### config.mk
export PLATFORM = asap7
export DESIGN_NAME = io_bridge_serdes
export DESIGN_NICKNAME = d
export VERILOG_FILES = /design/src/rtl/io_bridge_serdes.sv
export SDC_FILE = /design/constraint.sdc
export NUM_CORES = 1
export LEC_CHECK = 0
export BUFFER_PORTS_ARGS = -buffer_cell BUFx2_ASAP7_75t_R
export CAP_MARGIN = 20
export CORE_UTILIZATION = 30
export CORNER = TC
export DETAILED_ROUTE_END_ITERATION = 8
export MAX_ROUTING_LAYER = M5
export PLACE_DENSITY = 0.63
export SLEW_MARGIN = 40
export SYNTH_ARGS = -nofsm -noshare
export SYNTH_HDL_FRONTEND = slang
export SYNTH_SLANG_ARGS = --single-unit
### constraint.sdc
# times in ps, capacitances in fF
create_clock -name clk -period 450 [get_ports clk]
set_input_delay 0 -clock clk [delete_from_list [all_inputs] [get_ports clk]]
set_output_delay 0 -clock clk [all_outputs]
set_load 3 [all_outputs]
### src/rtl/io_bridge_serdes.sv
`default_nettype none
// +----------------------------------------------------------------------------+
// | Module : io_bridge_serdes                                                  |
// | Moves CPU words over a narrow pin bus, one PIN_W-bit beat at a time.       |
// | Revision: 1.0  initial release                                             |
// +----------------------------------------------------------------------------+
module io_bridge_serdes #(
  parameter int WORD_W  = 32,
  parameter int PIN_W   = 8,
  parameter int TIMEOUT = 255
) (
  input  logic              clk,
  input  logic              rst,
  input  logic [PIN_W-1:0]  pin_in,
  input  logic              pin_in_valid,
  output logic [PIN_W-1:0]  pin_addr_out,
  output logic [PIN_W-1:0]  pin_data_out,
  output logic              pin_out_valid,
  input  logic              pin_out_ready,
  input  logic              mem_w,
  input  logic              mem_r,
  input  logic              jump,
  input  logic              branch_success,
  input  logic [WORD_W-1:0] memory_address,
  input  logic [WORD_W-1:0] data_from_register,
  input  logic [WORD_W-1:0] jump_address,
  output logic              cpu_clk,
  output logic [WORD_W-1:0] instruction,
  output logic [WORD_W-1:0] memory_out,
  output logic              mem_done,
  output logic              busy,
  output logic              err
);

  localparam int c_beats = WORD_W / PIN_W;
  localparam int c_bw    = (c_beats > 1) ? $clog2(c_beats) : 1;
  localparam int c_sw    = $clog2(TIMEOUT + 2);
  localparam logic [c_bw-1:0] c_last      = c_bw'(c_beats - 1);
  localparam logic [c_sw-1:0] c_stall_max = c_sw'((TIMEOUT > 0) ? TIMEOUT - 1 : 0);
  localparam bit              c_tmo_en    = (TIMEOUT > 0);

  typedef enum logic [2:0] {
    S_IDLE  = 3'd0,
    S_FETCH = 3'd1,
    S_EXEC  = 3'd2,
    S_SEND  = 3'd3,
    S_TURN  = 3'd4,
    S_READ  = 3'd5
  } state_t;

  state_t            r_state;
  logic [c_bw-1:0]   r_beat;
  logic [c_sw-1:0]   r_stall;
  logic [WORD_W-1:0] r_shadow;
  logic [WORD_W-1:0] r_addr;
  logic [WORD_W-1:0] r_data;
  logic              r_rd;

  logic [c_bw-1:0]   w_beat_nx;
  logic [WORD_W-1:0] w_shadow_next;
  logic [WORD_W-1:0] w_addr_sel;
  logic              w_any;
  logic              w_timeout;

  assign w_beat_nx  = r_beat + 1'b1;
  assign w_addr_sel = (jump | branch_success) ? jump_address : memory_address;
  assign w_any      = mem_w | mem_r | jump | branch_success;
  // Evaluated only on a stalled cycle: this stall is the TIMEOUT-th in a row.
  assign w_timeout  = c_tmo_en && (r_stall == c_stall_max);

  always_comb begin
    w_shadow_next = r_shadow;
    w_shadow_next[r_beat*PIN_W +: PIN_W] = pin_in;
  end

  always_ff @(posedge clk) begin
    if (rst) begin
      r_state       <= S_IDLE;
      r_beat        <= '0;
      r_stall       <= '0;
      r_shadow      <= '0;
      r_addr        <= '0;
      r_data        <= '0;
      r_rd          <= 1'b0;
      pin_addr_out  <= '0;
      pin_data_out  <= '0;
      pin_out_valid <= 1'b0;
      cpu_clk       <= 1'b0;
      instruction   <= '0;
      memory_out    <= '0;
      mem_done      <= 1'b0;
      busy          <= 1'b0;
      err           <= 1'b0;
    end else begin
      cpu_clk  <= 1'b0;
      mem_done <= 1'b0;
      err      <= 1'b0;
      case (r_state)
        S_IDLE: begin
          r_beat  <= '0;
          r_stall <= '0;
          busy    <= 1'b1;
          r_state <= S_FETCH;
        end
        S_FETCH, S_READ: begin
          if (pin_in_valid) begin
            r_shadow <= w_shadow_next;
            r_stall  <= '0;
            if (r_beat == c_last) begin
              r_beat <= '0;
              if (r_state == S_FETCH) begin
                instruction <= w_shadow_next;
                cpu_clk     <= 1'b1;
                r_state     <= S_EXEC;
              end else begin
                memory_out <= w_shadow_next;
                mem_done   <= 1'b1;
                busy       <= 1'b0;
                r_state    <= S_IDLE;
              end
            end else begin
              r_beat <= w_beat_nx;
            end
          end else if (w_timeout) begin
            r_stall <= '0;
            r_beat  <= '0;
            err     <= 1'b1;
            busy    <= 1'b0;
            r_state <= S_IDLE;
          end else begin
            r_stall <= r_stall + 1'b1;
          end
        end
        S_EXEC: begin
          r_rd    <= mem_r;
          r_addr  <= w_addr_sel;
          r_data  <= data_from_register;
          r_stall <= '0;
          r_beat  <= '0;
          if (w_any) begin
            pin_out_valid <= 1'b1;
            pin_addr_out  <= w_addr_sel[PIN_W-1:0];
            pin_data_out  <= data_from_register[PIN_W-1:0];
            r_state       <= S_SEND;
          end else begin
            busy    <= 1'b0;
            r_state <= S_IDLE;
          end
        end
        S_SEND: begin
          if (pin_out_ready) begin
            r_stall <= '0;
            if (r_beat == c_last) begin
              r_beat        <= '0;
              pin_out_valid <= 1'b0;
              pin_data_out  <= '0;
              if (r_rd) begin
                pin_addr_out <= '1;
                r_state      <= S_TURN;
              end else begin
                pin_addr_out <= '0;
                busy         <= 1'b0;
                r_state      <= S_IDLE;
              end
            end else begin
              r_beat       <= w_beat_nx;
              pin_addr_out <= r_addr[w_beat_nx*PIN_W +: PIN_W];
              pin_data_out <= r_data[w_beat_nx*PIN_W +: PIN_W];
            end
          end else if (w_timeout) begin
            r_stall       <= '0;
            r_beat        <= '0;
            pin_out_valid <= 1'b0;
            pin_addr_out  <= '0;
            pin_data_out  <= '0;
            err           <= 1'b1;
            busy          <= 1'b0;
            r_state       <= S_IDLE;
          end else begin
            r_stall <= r_stall + 1'b1;
          end
        end
        S_TURN: begin
          pin_addr_out <= '0;
          r_stall      <= '0;
          r_beat       <= '0;
          r_state      <= S_READ;
        end
        default: begin
          busy    <= 1'b0;
          r_state <= S_IDLE;
        end
      endcase
    end
  end

endmodule
`default_nettype wire

==> results.cfg, run 1 <==
[outcome]
status = complete, no violations

[clocking]
clkSlewWorstSetupHoldPaths_ps = 16
cts_resized = 0
insertion_delay_ps = 87
cts-root-buf = BUFx4
cts_buffers = 17
cts.path.max_buffers = 2
cts_tree = done
clkSinkCount = 172
cts_max_level = 4

[setup_path]
worstPathRequired_ps = 525
r2r_slack_ps = 81
crit_chain = INVx1 -> AND3x1 -> AOI22x1 -> OA211x2 -> BUFx2 -> AOI211x1 -> BUFx2
r2r-start = r_state[1]$_SDFFE_PP0P_
startpoint_type = register
cp-end-kind = register
worstPathArrival_ps = 444
critical_path_class = reg -> reg
crit_top_cell = BUFx2
worst-path-max-fanout = 13
worst_path_largest_cell_delay_ps = 87
crit-reg2reg-capture = busy$_SDFFE_PP0P_
rr_worst_depth = 7
cp_slowest_cell = DFFHQNx1

[grt]
grt_max_degree = 93
grt_pass1_wl_um = 4730
grt_pass1_vias = 9115
grtUsageTotal = 0.0998
grt_overflow = 0

[timing]
fin_crit_sh = 0.819
setup_tns_ps = 0
finalSetupViolCount = 0
grt_setup_unrepaired = false
tightestPinTransition_ps = 153
final_hold_viol_count = 0
whs_ps = 4.39
fin_crit_ps = 369
finalClockSkew_ps = 6.59
slew_headroom = 0.522
drv_slew = 0
fmax_mhz = 2710

[synth]
ys_seq_elements = 172
synth.top_cell.area_share = 0.426
synth_top_cell_by_area = DFFHQNx1
yosysWarningCount = 1
syn-num-nets = 1049
synthCells = 937
synth_area_per_cell_um2 = 0.126
synth.top_cells.by_area = DFFHQNx1 43%, OA211x2 13%, NAND2x1 9.4%
synthesis.area_um2 = 118
seq_area_frac_synth = 0.426
yosys.cell_types.count = 31

[routing]
vias = 9682
wl_m2_um = 1230
wl_um = 3030
drc_errors = 0
final_antenna_net_count = 0
dr_wl_m3_um = 1450
top_layer_used = M5
viasPerCell = 6.42
first_iter_violations = 210
dr_wl_m4_um = 270
wire_per_inst_um = 2.01
first_pass_iters = 4

[power_and_ir_drop]
power.leakage_nw = 156
power.density_nw_per_um2 = 6890
peakVddDrop_mv = 2.40

[die]
io_pins = 197
die_h_um = 21.8
dieArea_um2 = 476
fp.dieW_um = 21.8
initial_utilization = 0.302
rows = 73
core_um2 = 390

[hold_path]
hold_class = in -> reg
whs_endpoint = r_state[1]$_SDFFE_PP0P_
holdPathStages = 6
hp-start = pin_in_valid

[run]
max-cap-violations = 0

[finish]
fin_nets = 1461
antenna_cells = 0
final_common_cell = BUFx2
drive_above_1_share = 0.549
layout_common_cells = 466 x BUFx2, 171 x DFFHQNx1, 136 x OA211x2
syn2layout_area_growth_pct = 33.2

[placement]
dp_hpwl_um = 2030
portBuffers = 196
gp_congestion = 0.585
## critical path: cells and delay by family (launching register included)
kind | cells | cell delay (ps)
AO/OA/AOI/OAI | 3 | 89
buffers and inverters | 3 | 107
flip-flops | 1 | 87
AND/OR/NAND/NOR | 1 | 74
## cells by family after synthesis
group,synth area share
AND/OR/NAND/NOR,0.235
flip-flops,0.426
XOR/XNOR,0.00272
buffers and inverters,0.104
AO/OA/AOI/OAI,0.232
## worst max path at each step
stage / depth (start not counted) / slack, ps / end / startpoint
final: 7 / 81 / busy$_SDFFE_PP0P_ / r_state[1]$_SDFFE_PP0P_
after global routing: 7 / 67 / busy$_SDFFE_PP0P_ / r_state[1]$_SDFFE_PP0P_
after CTS: 7 / 81 / busy$_SDFFE_PP0P_ / r_state[1]$_SDFFE_PP0P_
after detailed placement: 4 / 97 / pin_addr_out[2]$_SDFFE_PP0P_ / r_state[1]$_SDFFE_PP0P_
after global placement: 4 / 105 / pin_addr_out[0]$_SDFFE_PP0P_ / r_state[1]$_SDFFE_PP0P_
after floorplan: 6 / 172 / r_stall[8]$_SDFFE_PP0P_ / r_state[1]$_SDFFE_PP0P_
## timing repair
item,4_1_cts,5_1_grt
setup buffers,0,0
endpoints found under the setup margin,0,0
hold buffers,249,17
endpoints found under the hold margin,115,17
## metrics by stage
step	setup WS (ps)	utilization	instance area, um2	power [mW]	instances
3_5_place_dp	96.6	0.337	131	0.653	1208
5_1_grt	67.3	0.402	157	1.11	1508
4_1_cts	80.7	0.398	155	1.08	1489
2_1_floorplan	172	-	118	0.621	937
3_3_place_gp	105	0.337	131	0.652	1206
6_report	81.4	0.402	157	1.08	1508
## final cells by class
type                    instances  area, um2
well taps                     146       4.26
multi-input cells             550       55.3
repair buffers                477       35.8
clock buffers                  25       4.77
flip-flops and latches        172       50.2
clock inverters                 7      0.598
inverters                     131       5.85
fillers                      1879        233
## layer usage
| layer | vias to the layer above | GRT usage |
|---|---|---|
| M1 | 4012 | - |
| M2 | 5085 | 0.179 |
| M3 | 492 | 0.151 |
| M4 | 93 | 0.0271 |
| M5 | 0 | 0.0156 |
| M6 | 0 | - |
| M7 | - | - |
## cells in the mapped netlist (all sizes together)
library cell	n
AND2	54
AND3	21
AND4	3
AND5	1
AO21	42
AO221	8
AO32	21
AOI21	6
AOI211	2
AOI22	1
BUF	84
DFFHQN	172
INV	131
NAND2	128
NOR2	34
NOR3	1
OA21	24
OA211	136
OAI21	3
OAI22	1
OR2	17
OR3	8
OR4	11
OR5	26
XOR2	2
## state kept, by name, indices dropped and copies added, names as in the netlist, 3 cells and up
name / count
memory_out: 32
r_shadow: 24
r_stall: 9
r_data: 24
r_state: 3
instruction: 32
pin_data_out: 8
pin_addr_out: 8
r_addr: 24
## power by group
| group | total, mW | internal, mW | switching [mW] |
|---|---|---|---|
| clock | 0.399 | 0.223 | 0.175 |
| combinational | 0.183 | 0.101 | 0.0818 |
| sequential | 0.498 | 0.483 | 0.0148 |
| total | 1.08 | 0.808 | 0.272 |
Note: power is estimated with default switching activity, not from simulation.
==> run 2: changes to the inputs <==
==> constraint.sdc (replaced) <==
# times in ps, capacitances in fF
create_clock -name clk -period 350 [get_ports clk]
set_input_delay 0 -clock clk [delete_from_list [all_inputs] [get_ports clk]]
set_output_delay 0 -clock clk [all_outputs]
set_load 3 [all_outputs]
==> results.cfg, run 2 (synthesis gave the netlist of run 1 again) <==
[setup_path]
worstPathArrival_ps = 401
crit-reg2reg-capture = busy$_SDFFE_PP0P_
critical_path_class = reg -> reg
r2r-start = r_state[1]$_SDFFE_PP0P_
startpoint_type = register
cp-end-kind = register
worstPathRequired_ps = 421
worst-path-max-fanout = 10
r2r_slack_ps = 20
rr_worst_depth = 8

[routing]
wire_per_inst_um = 1.99
dr_wl_m3_um = 1480
dr_wl_m4_um = 240
viasPerCell = 6.47
first_iter_violations = 210
wl_m2_um = 1260
wl_um = 3040
vias = 9884
final_antenna_net_count = 0
drc_errors = 0
first_pass_iters = 4

[grt]
grtUsageTotal = 0.0997
grt_max_degree = 90
grt_pass1_vias = 9461
grt_overflow = 0
grt_pass1_wl_um = 4770

[timing]
grt_setup_unrepaired = false
setup_tns_ps = 0
tightestPinTransition_ps = 169
finalSetupViolCount = 0
drv_slew = 0
final_hold_viol_count = 0
finalClockSkew_ps = 6.44
whs_ps = 5.42
slew_headroom = 0.473
fmax_mhz = 3030
fin_crit_ps = 330
fin_crit_sh = 0.943

[outcome]
status = complete, no violations

[hold_path]
holdPathStages = 5
hp-start = memory_address[0]
hold_class = in -> reg
whs_endpoint = pin_addr_out[0]$_SDFFE_PP0P_

[clocking]
clkSlewWorstSetupHoldPaths_ps = 18
cts_setup_buffers = 0
cts.path.max_buffers = 2
cts_buffers = 17
insertion_delay_ps = 87
clkSinkCount = 172
cts_max_level = 4
cts_resized = 0
cts_tree = done
cts-root-buf = BUFx4

[finish]
fin_nets = 1480
syn2layout_area_growth_pct = 36.4
antenna_cells = 0
fin_util = 0.412
reg.largest.list = instruction x32, memory_out x32
layout_common_cells = 465 x BUFx2, 171 x DFFHQNx1, 136 x OA211x2
drive_above_1_share = 0.555
final_common_cell = BUFx2

[die]
initial_utilization = 0.302
core_um2 = 390
die_h_um = 21.8
io_pins = 197
fp.dieW_um = 21.8
dieArea_um2 = 476
rows = 73

[run]
max-cap-violations = 0

[placement]
dp_hpwl_um = 2090
gp_congestion = 0.592
portBuffers = 196

[power_and_ir_drop]
power.density_nw_per_um2 = 9100
power.leakage_nw = 160
peakVddDrop_mv = 4.27
## run 2: cell count changes in the layout (fill, tap and decap cells not counted), sizes merged
| cell | delta |
|---|---|
| BUF | +15 |
| CKINVDC | +8 |
| INV | -4 |
## run 2: repair_timing
| action | in CTS | in global routing |
|---|---|---|
| endpoints found under the setup margin | 0 | 0 |
| hold buffers | 252 | 17 |
| hold endpoints to repair | 124 | 17 |
## run 2: metal layers
| layer | track usage | share of wire | up-vias |
|---|---|---|---|
| M2 | 0.178 | 0.41 | 5185 |
| M7 | - | 0 | - |
| M3 | 0.156 | 0.49 | 554 |
| M6 | - | 0 | 0 |
| M5 | 0.0144 | 0.022 | 0 |
| M1 | - | - | 4050 |
| M4 | 0.0235 | 0.079 | 95 |
## run 2: how the worst max path moves through the flow
stage	from	end	slack (ps)	cells after the start
after floorplan	r_state[1]$_SDFFE_PP0P_	r_stall[8]$_SDFFE_PP0P_	72	6
after global placement	r_beat[1]$_SDFFE_PP0P_	r_shadow[18]$_SDFFE_PP0P_	47	6
after detailed placement	r_beat[1]$_SDFFE_PP0P_	r_shadow[18]$_SDFFE_PP0P_	44	6
after CTS	r_state[1]$_SDFFE_PP0P_	busy$_SDFFE_PP0P_	20	8
after global routing	r_beat[1]$_SDFFE_PP0P_	pin_data_out[7]$_SDFFE_PP0P_	6	8
final	r_state[1]$_SDFFE_PP0P_	busy$_SDFFE_PP0P_	20	8
## run 2: worst max-delay path, stage by stage, from the launching register on
cell and delay (ps):
DFFHQNx1 78, INVx1 30, BUFx3 33, AND3x1 51
AOI22x1 24, OA211x2 43, BUFx2 21, AOI211x1 13
BUFx2 21
## run 2: area by class of cell
type / count / area, um2
multi-input cells: 550 / 55.3
clock inverters: 11 / 3.11
fillers: 1848 / 229
inverters: 131 / 5.85
clock buffers: 21 / 4.80
flip-flops and latches: 172 / 50.2
repair buffers: 496 / 37.0
well taps: 146 / 4.26
## run 2: report_power, final
| group | leakage [nW] | internal, mW | total [mW] | switching, mW |
|---|---|---|---|---|
| combinational | 113 | 0.130 | 0.238 | 0.107 |
| sequential | 37.9 | 0.619 | 0.638 | 0.0184 |
| clock | 9.21 | 0.316 | 0.585 | 0.268 |
## run 2: per-stage QoR
stage	power [mW]	std cells	worst slack, ps	area, um2
after floorplan	0.798	937	71.7	118
after global placement	0.841	1226	47.2	133
after detailed placement	0.842	1226	44.4	133
after CTS	1.46	1510	20.1	159
after global routing	1.50	1527	6.42	161
final	1.46	1527	20.0	161
==> run 3: changes to the inputs <==
--- a/config.mk
+++ b/config.mk
@@ -5,13 +5,14 @@
 export SDC_FILE = /design/constraint.sdc
 export NUM_CORES = 1
 export LEC_CHECK = 0
+export ABC_AREA = 1
 export BUFFER_PORTS_ARGS = -buffer_cell BUFx2_ASAP7_75t_R
 export CAP_MARGIN = 20
 export CORE_UTILIZATION = 30
 export CORNER = TC
 export DETAILED_ROUTE_END_ITERATION = 8
 export MAX_ROUTING_LAYER = M5
-export PLACE_DENSITY = 0.63
+export PLACE_DENSITY = 0.62
 export SLEW_MARGIN = 40
 export SYNTH_ARGS = -nofsm -noshare
 export SYNTH_HDL_FRONTEND = slang
==> results.cfg, run 3 <==
[outcome]
violations = setup timing
status = finished with violations

[power_and_ir_drop]
power.leakage_nw = 170
peakVddDrop_mv = 4.70
power.density_nw_per_um2 = 9200

[finish]
fin_area_um2 = 177
reg.largest.list = instruction x32, memory_out x32, r_shadow x32
nFillCells = 2055
fin_util = 0.407
stdcell_count = 1714
fin_nets = 1659
syn2layout_area_growth_pct = 34.5
layout_common_cells = 516 x BUFx2, 179 x DFFHQNx1, 138 x INVx1
drive_above_1_share = 0.475
antenna_cells = 0
final_common_cell = BUFx2

[synth]
yosysWarningCount = 1
synth.top_cells.by_area = DFFHQNx1 40%, AO21x1 8.7%, NAND2x1 8.2%
synth_top_cell_by_area = DFFHQNx1
yosys.cell_types.count = 34
ys_async_sr_fraction = 0
syn-num-nets = 1176
synth.most_common_cell = DFFHQNx1
ys_seq_elements = 180
synth-main-ff-cell = DFFHQNx1
netlist_top_cells_count = 180 x DFFHQNx1, 139 x INVx1, 131 x AO21x1
synth_area_per_cell_um2 = 0.124
synthCells = 1064
seq_area_frac_synth = 0.399
synth.top_cell.area_share = 0.399
synthesis.area_um2 = 132

[hold_path]
hp-start = mem_w
hold_class = in -> reg

[placement]
dp_worst_setup_slack_ps = 29.6
dpl.cell_count = 1361
dp_hpwl_um = 2220
place_area_um2 = 146
portBuffers = 196
gp_congestion = 0.600

[die]
fp.dieW_um = 22.9
initial_utilization = 0.303
io_pins = 197
die_h_um = 22.9
rows = 77
core_um2 = 434
dieArea_um2 = 527

[timing]
postLayoutSetupSlackWorst_ps = -1.99
final_hold_viol_count = 0
fin_crit_ps = 352
tightestPinTransition_ps = 158
fin_crit_sh = 1.01
finalClockSkew_ps = 7.75
drv_slew = 0
fmax_mhz = 2840
slew_headroom = 0.505
setup_tns_ps = -1.99
finalSetupViolCount = 1

[routing]
wl_um = 3250
vias = 10742
first_pass_iters = 4
final_antenna_net_count = 0
viasPerCell = 6.27
first_iter_violations = 213
drc_errors = 0
wire_per_inst_um = 1.90

[setup_path]
cp-startpoint = r_state[2]$_SDFFE_PP0P_
startpoint_type = register
critical_path_class = reg -> reg
worstPathArrival_ps = 427
worst-path-max-fanout = 82
cp-end-kind = register
r2r-start = r_state[2]$_SDFFE_PP0P_
worstPathRequired_ps = 425

[clocking]
cts-root-buf = BUFx4
cts_buffers = 17
cts_tree = done
insertion_delay_ps = 90
clkSlewWorstSetupHoldPaths_ps = 20
clkSinkCount = 180
cts.path.max_buffers = 2
cts_max_level = 4

[grt]
grt_max_degree = 83
grt_pass1_vias = 10099
grt_pass1_wl_um = 4990
grt_overflow = 0
grtUsageTotal = 0.0949

[run]
max-cap-violations = 0
run 3: cell count changes after synthesis, sizes merged, moves of 17 or more:
cell / before / now
AO21: 42 / 131
OA211: 136 / 40
OR5: 26 / 0
AO32: 21 / 0
OA21: 24 / 70
OAI21: 3 / 36
OR2: 17 / 0
NOR2: 34 / 82
AND2: 54 / 29
AOI21: 6 / 59
run 3: what timing repair did:
item	in CTS	in global routing
hold endpoints to repair	163	38
hold buffers	279	41
setup buffers	0	1
resized for setup	0	1
endpoints found under the setup margin	0	44
run 3: report_power, final:
group / switching [mW] / internal, mW
Clock: 0.280 / 0.287
Combinational: 0.189 / 0.184
Sequential: 0.0216 / 0.667
Total: 0.490 / 1.14
run 3: path summary, 6_finish.rpt:
kind	endpoint	slack, ps	cells after the start
min reg2reg	r_shadow[30]$_SDFFE_PP0P_	52	1
max	r_addr[12]$_SDFFE_PP0P_	-2	9
min	pin_out_valid$_SDFFE_PP0P_	3	7
max reg2reg	r_addr[12]$_SDFFE_PP0P_	-2	9
run 3: layout make-up:
class,count,area (um2),area share
clock buffers,19,4.24,0.0240
clock inverters,13,2.99,0.0169
inverters,146,6.60,0.0373
well taps,154,4.49,0.0254
flip-flops and latches,180,52.5,0.297
multi-input cells,662,66.1,0.374
repair buffers,540,40.1,0.226
run 3: worst max-delay path: stages (launching register included):
cell	delay [ps]
DFFHQNx2	82
INVx5	20
NOR2x2	22
NAND2x2	24
BUFx10	40
AO21x1	33
AO21x1	18
BUFx2	19
AND3x1	22
BUFx2	18
run 3: stage by stage:
step                hold WS [ps]  power [mW]
CTS                        -26.0        1.63
floorplan                   7.02       0.962
global placement            35.9        1.01
global route               0.186        1.68
finish                      3.12        1.63
detailed placement          36.0        1.01
run 3: logic make-up after synthesis:
kind of cell,Yosys count,share of synthesized area
and+or+nand+nor,309,0.222
xor gates and xnor gates,4,0.00487
buffers and inverters,222,0.0988
AOI/OAI and AO/OA,349,0.275
DFF,180,0.399
run 3: metal layers:
| metal | up-vias | GRT usage | routed length (um) |
|---|---|---|---|
| M1 | 4425 | - | - |
| M2 | 5683 | 0.164 | 1320 |
| M3 | 535 | 0.149 | 1600 |
| M4 | 99 | 0.0244 | 253 |
| M5 | 0 | 0.0165 | 80 |
| M6 | 0 | - | 0 |
| M7 | - | - | 0 |
